[src/rtl/regfile.sv]
// -----------------------------------------------------------------------------
// regfile
//
// Integer register file for the decode/execute stage. Holds 2**REG_BUS_WIDTH
// general-purpose registers of DATA_WIDTH bits. Two combinational read ports
// and one synchronous write port. Register x0 is hardwired to zero.
//
// Parameters
//   DATA_WIDTH     register width in bits (default 32)
//   REG_BUS_WIDTH  address width; register count is 2**REG_BUS_WIDTH
//
// Ports
//   clk           clock; writes commit on its rising edge
//   rst_n         asynchronous active-low reset; clears every register
//   rs1, rs2      read addresses
//   rs1_data      contents of register rs1 (0 when rs1 == 0)
//   rs2_data      contents of register rs2 (0 when rs2 == 0)
//   write_enable  commit rd_data to rd at the next rising clk
//   rd            write address
//   rd_data       write data
// -----------------------------------------------------------------------------
module regfile #(
  parameter int DATA_WIDTH    = 32,
  parameter int REG_BUS_WIDTH = $clog2(DATA_WIDTH)
) (
  input  logic                     clk,
  input  logic                     rst_n,
  input  logic [REG_BUS_WIDTH-1:0] rs1,
  input  logic [REG_BUS_WIDTH-1:0] rs2,
  output logic [DATA_WIDTH-1:0]    rs1_data,
  output logic [DATA_WIDTH-1:0]    rs2_data,
  input  logic                     write_enable,
  input  logic [REG_BUS_WIDTH-1:0] rd,
  input  logic [DATA_WIDTH-1:0]    rd_data
);

  localparam int NUM_REGS = 2 ** REG_BUS_WIDTH;

  logic [DATA_WIDTH-1:0] regs [NUM_REGS];

  // Writes to x0 are dropped here so regs[0] stays at its reset value; the
  // read muxes additionally force x0 to zero so no path can ever expose it.
  logic do_write;
  assign do_write = write_enable && (rd != '0);

  always_ff @(posedge clk or negedge rst_n) begin
    if (!rst_n) begin
      for (int i = 0; i < NUM_REGS; i++) begin
        regs[i] <= '0;
      end
    end else if (do_write) begin
      regs[rd] <= rd_data;
    end
  end

  // Read ports are pure combinational lookups with no write-to-read bypass:
  // a value being written becomes visible only after the committing edge.
  always_comb begin
    rs1_data = '0;
    if (rs1 != '0) begin
      rs1_data = regs[rs1];
    end
  end

  always_comb begin
    rs2_data = '0;
    if (rs2 != '0) begin
      rs2_data = regs[rs2];
    end
  end

endmodule

[config.mk]
export PLATFORM = asap7
export DESIGN_NAME = regfile
export DESIGN_NICKNAME = d
export VERILOG_FILES = /design/src/rtl/regfile.sv
export SDC_FILE = /design/constraint.sdc
export NUM_CORES = 2
export LEC_CHECK = 0
export BUFFER_PORTS_ARGS = -buffer_cell BUFx2_ASAP7_75t_R
export CAP_MARGIN = 40
export CELL_PAD_IN_SITES_DETAIL_PLACEMENT = 1
export CELL_PAD_IN_SITES_GLOBAL_PLACEMENT = 1
export CORE_UTILIZATION = 40
export CORNER = BC
export DETAILED_ROUTE_END_ITERATION = 10
export PLACE_DENSITY = 0.64
export SKIP_LAST_GASP = 1
export SLEW_MARGIN = 20
export SYNTH_ARGS = -nofsm -noshare
export SYNTH_HDL_FRONTEND = slang
export SYNTH_SLANG_ARGS = --single-unit
[constraint.sdc]
# times in ps, capacitances in fF
create_clock -name clk -period 699 [get_ports clk]
set_input_delay 139.8 -clock clk [delete_from_list [all_inputs] [get_ports clk]]
set_output_delay 139.8 -clock clk [all_outputs]
set_load 1 [all_outputs]
After elaboration in Yosys (flattened, before gate mapping)
Cells that the tools add are included.
{ "classes": {"order_cmp": 4, "bitwise_logic": 3, "n_mux": 11, "reduce_logical": 5} }
{ "ops": {"columns": ["op", "count"], "rows": [
  ["1024-bit bitwise mux", 1],
  ["32-bit binary-select mux with 5-bit select", 2],
  ["32-bit 2-to-1 mux", 7],
  ["32-bit demux with 5-bit select", 1],
  ["6-bit >= comparator, second input constant", 3],
  ["5-bit inverter with 6-bit output", 3],
  ["5-bit nonzero test", 3],
  ["6-bit by 1-bit < comparator with 1-bit output, second input constant", 1],
  ["1-bit logical AND", 2]
]} }
{ "word_totals": {"input_bits": 50, "reg_bits": 1024, "elab_cells": 55, "out_inout_bits": 64} }

Longest topological paths before layout
{ "logic_depth": {"word_depth": 6, "ltp_mapped": 9, "depth_no_buf": 6} }

Worst setup path before layout
Ideal clock, no wire load.
{ "synth_timing": {"path_kind": "input to output", "from": "input rs2[1]", "to": "output rs2_data[10]", "setup_slack_ps": 260.2, "n_path_buf": 4, "arrival_ps": 299.0, "required_time_ps": 559.2, "stages": 8, "path_cell_list": "BUFx3 > BUFx2 > AND2x2 > BUFx2 > BUFx2 > AOI221x1 > AO221x1 > OA21x2"} }
{ "synth_between": {"elab_chain_cells": 5, "elab_cells_between_ends": 6, "cone_classes": "mux (4); bitwise (1); reduce/logical (1)"} }
{ "synth_rtl": {"columns": ["element", "line", "source"], "rows": [
  ["start: declaration", "29", "input logic [REG_BUS_WIDTH-1:0] rs2,"],
  ["5-bit inverter with 6-bit output (implied by the code)", "68", "rs2_data = regs[rs2];"],
  ["32-bit binary-select mux with 5-bit select", "68", null],
  ["32-bit 2-to-1 mux (implied by the code) (2 in series)", "68", null],
  ["32-bit 2-to-1 mux *", "67", "if (rs2 != '0) begin"],
  ["end: declaration", "31", "output logic [DATA_WIDTH-1:0] rs2_data,"]
]} }
Mark *: on every way between the ends. The rest lies on a longest branch, timed or not. The select of a mux whose other input is x is not followed.

Worst setup path after layout
{ "layout_timing": {"from": "input rs1[1]", "to": "output rs1_data[18]"} }
{ "layout_between": {"elab_chain_cells": 5, "elab_cells_between_ends": 6, "cone_classes": "mux (4); bitwise (1); reduce/logical (1)"} }
{ "layout_rtl": {"columns": ["element", "line", "source"], "rows": [
  ["start: declaration", "28", "input logic [REG_BUS_WIDTH-1:0] rs1,"],
  ["5-bit inverter with 6-bit output (implied by the code)", "61", "rs1_data = regs[rs1];"],
  ["32-bit binary-select mux with 5-bit select", "61", null],
  ["32-bit 2-to-1 mux (implied by the code) (2 in series)", "61", null],
  ["32-bit 2-to-1 mux *", "60", "if (rs1 != '0) begin"],
  ["end: declaration", "30", "output logic [DATA_WIDTH-1:0] rs1_data,"]
]} }
Marks and branches as above.

==> flow_summary_export.csv <==
group,metric,value,unit
global_routing,grtUsageTotal,14.1,%
synth,async_flop_share,100,%
global_routing,grt_pass1_vias,61923,
global_routing,grt_max_degree,112,
detailed_routing,dr.pass1.iters,4,
detailed_routing,wl_m2,11.3,mm
layout,fin_util,43.3,%
detailed_routing,vias_per_cell,8.88,
clock_tree,cts_setup_buffers,0,
layout,final_layout_size_suffix_gt1_share,21.0,%
place,gp_congestion,0.577,
sta,finalSetupViolations,0,
worst_setup_path,path_max_fanout,44,
clock_tree,h-tree-depth,2,
sta,max_freq,1490,MHz
worst_setup_path,crit_path_start_kind,"primary input",
detailed_routing,dr_wl_m3,15.0,mm
power_and_ir_drop,cellPowerDensity,7790,nW/um^2
global_routing,grt_remaining_overflow,0,
power_and_ir_drop,power,7.57,mW
detailed_routing,drt-wirelength-per-cell,3.74,um
synth,synth_seq_area_share,41.5,%
sta,drv_slew,0,
sta,rsz0062_at_grt,"no",
layout,largest_reg_flops,992,
run_status,status,"finished clean",
detailed_routing,routed.top_layer,"M7",
floorplan,die_w,49.6,um
detailed_routing,routed_wl,30.2,mm
worst_setup_path,critPathCaptureType,"primary output",
layout,top_register,"regs",
layout,num_antenna_cells,0,
run,drv_cap,0,
layout,fillers,14146,
sta,hold_viol_final,0,
clock_tree,root_buffer,"BUFx16f",
sta,fin_crit_sh,96.3,%
sta,fin_setup_tns,0,ps
clock_tree,cts_made_buffers,56,
detailed_routing,m4_length,3.25,mm
clock_tree,holdBufCountCts,0,
clock_tree,path_clk_slew,14,ps
detailed_routing,drt_iter0_drc,2134,
layout,final_cell_mix,"AO21x1 (1,175), NOR2x1 (1,030), DFFASRHQNx1 (992), TIEHIx1 (992), NAND2x1 (808)",
clock_tree,cts_resized,0,
floorplan,fp.coreArea,2250,um^2
place,portBuffers,113,
place,hpwl,18.1,mm
worst_setup_path,crit_arrival,533,ps
detailed_routing,postRouteAntennaNets,0,
synth,synth_area,906,um^2
synth,ys_seq_elements,992,
sta,tightest_slew,251,ps
layout,layout_commonest_cell,"AO21x1",
clock_tree,clock_latency,76,ps
synth,syn_avg_cell_area,0.130,um^2
sta,clock_skew,0,ps
detailed_routing,vias,71703,
layout,nets,7646,
floorplan,top_level_ports,114,
floorplan,die-area,2460,um^2
worst_hold_path,min_path_type,"reg2reg",
power_and_ir_drop,ir_drop,0.00332,V
sta,relSlewSlack,21.7,%
layout,top_regs,"regs: 992 flops",
synth,ys_types,26,
synth,synth_ff_type,"DFFASRHQNx1",
floorplan,initial_core_util,40.4,%
clock_tree,cts_sinks,992,
global_routing,grt_pass1_wl,42.1,mm
worst_setup_path,cp_data_required_time,559,ps
synth,yosysWarnings,1,
power_and_ir_drop,cellLeakagePower,494,nW
synth,synth_cells,6957,
detailed_routing,drc_errors,0,
floorplan,rows,175,
worst_setup_path,crit_type,"in2out",
floorplan,dieHeight,49.6,um
sta,period_needed,673,ps
clock_tree,cts_tree,"built",
clock_tree,cts_max_path_buffers,3,
layout,area_growth,7.27,%
cell usage after synthesis, types with 2 or more instances:
library cell  number  area (um^2)
DFFASRHQNx1      992          376
AO221x1           68         9.91
OA21x2           152         15.5
AND4x1            14         1.43
AND3x1            54         4.72
OR3x1            209         18.3
OAI21x1            5        0.583
AO32x1            31         3.62
BUFx3             96         8.40
AO21x1          1175          103
AND2x2           195         17.1
OR2x2             23         2.01
AOI221x1          52         10.6
AOI211x1           4        0.700
BUFx2            608         44.3
NOR2x1          1030         90.1
AO33x2            12         1.75
AO22x1             5        0.656
OA211x2          805         93.9
BUFx6f             5        0.729
NAND2x1          808         70.7
OR4x1             90         9.19
INVx2              2        0.117
BUFx4f             4        0.467
INVx1            517         22.6
report_power, final:
group          switching (mW)  leakage, nW  total, mW  internal [mW]
Combinational            1.02          344       2.26           1.24
Clock                   0.827         30.7       2.08           1.25
Sequential              0.557          120       3.23           2.67
worst max-delay path, stage by stage:
cell     delay (ps)
BUFx3            39
INVx4            37
AND2x2           96
OA211x2          64
OR3x1            22
OA211x2          24
OR2x2            23
BUFx2            18
area by class of cell:
class	instances	area, um^2	area share, %
Multi-Input combinational cell	4732	454	46.7
Clock inverter	18	1.47	0.151
Tap cell	438	12.8	1.31
Inverter	519	22.9	2.35
Timing Repair Buffer	303	32.9	3.39
Clock buffer	84	29.0	2.98
Sequential cell	992	376	38.7
Tie cell	992	43.4	4.46
through the flow:
step	setup slack (ps)	cell area, um^2	hold slack (ps)	instances
6_report	26.0	972	53.2	8078
3_5_place_dp	38.3	940	52.8	7969
3_3_place_gp	45.0	937	52.8	7960
4_1_cts	37.6	970	53.5	8071
2_1_floorplan	260	950	50.9	7948
5_1_grt	27.6	972	54.3	8078
final timing paths:
path,from,to,slack (ps),depth (start not counted)
min in group asynchronous,rst_n,regs[506]$_DFFE_PN0P_,81,1
max reg2reg,regs[671]$_DFFE_PN0P_,regs[671]$_DFFE_PN0P_,607,2
max in group asynchronous,rst_n,regs[553]$_DFFE_PN0P_,414,3
min,regs[548]$_DFFE_PN0P_,regs[548]$_DFFE_PN0P_,53,2
max,rs1[1],rs1_data[18],26,8
min reg2reg,regs[548]$_DFFE_PN0P_,regs[548]$_DFFE_PN0P_,53,2
per-layer routing:
metal	GRT usage [%]	vias to the layer above
M1	-	23898
M6	0.0694	3
M3	29.8	4705
M2	34.1	42733
M5	1.92	7
M7	0.0200	-
M4	2.93	357
kinds of logic (layout without fill, tap and decap cells):
family | Yosys count | count (layout) | share of synthesized area, %
and+or+nand+nor | 2423 | 2423 | 23.6
AOI/OAI and AO/OA | 2309 | 2309 | 26.5
buffers and inverters | 1232 | 924 | 8.46
DFF | 992 | 992 | 41.5
other | 1 | 992 | 0.00483
Note: power is estimated with default switching activity, not from simulation.
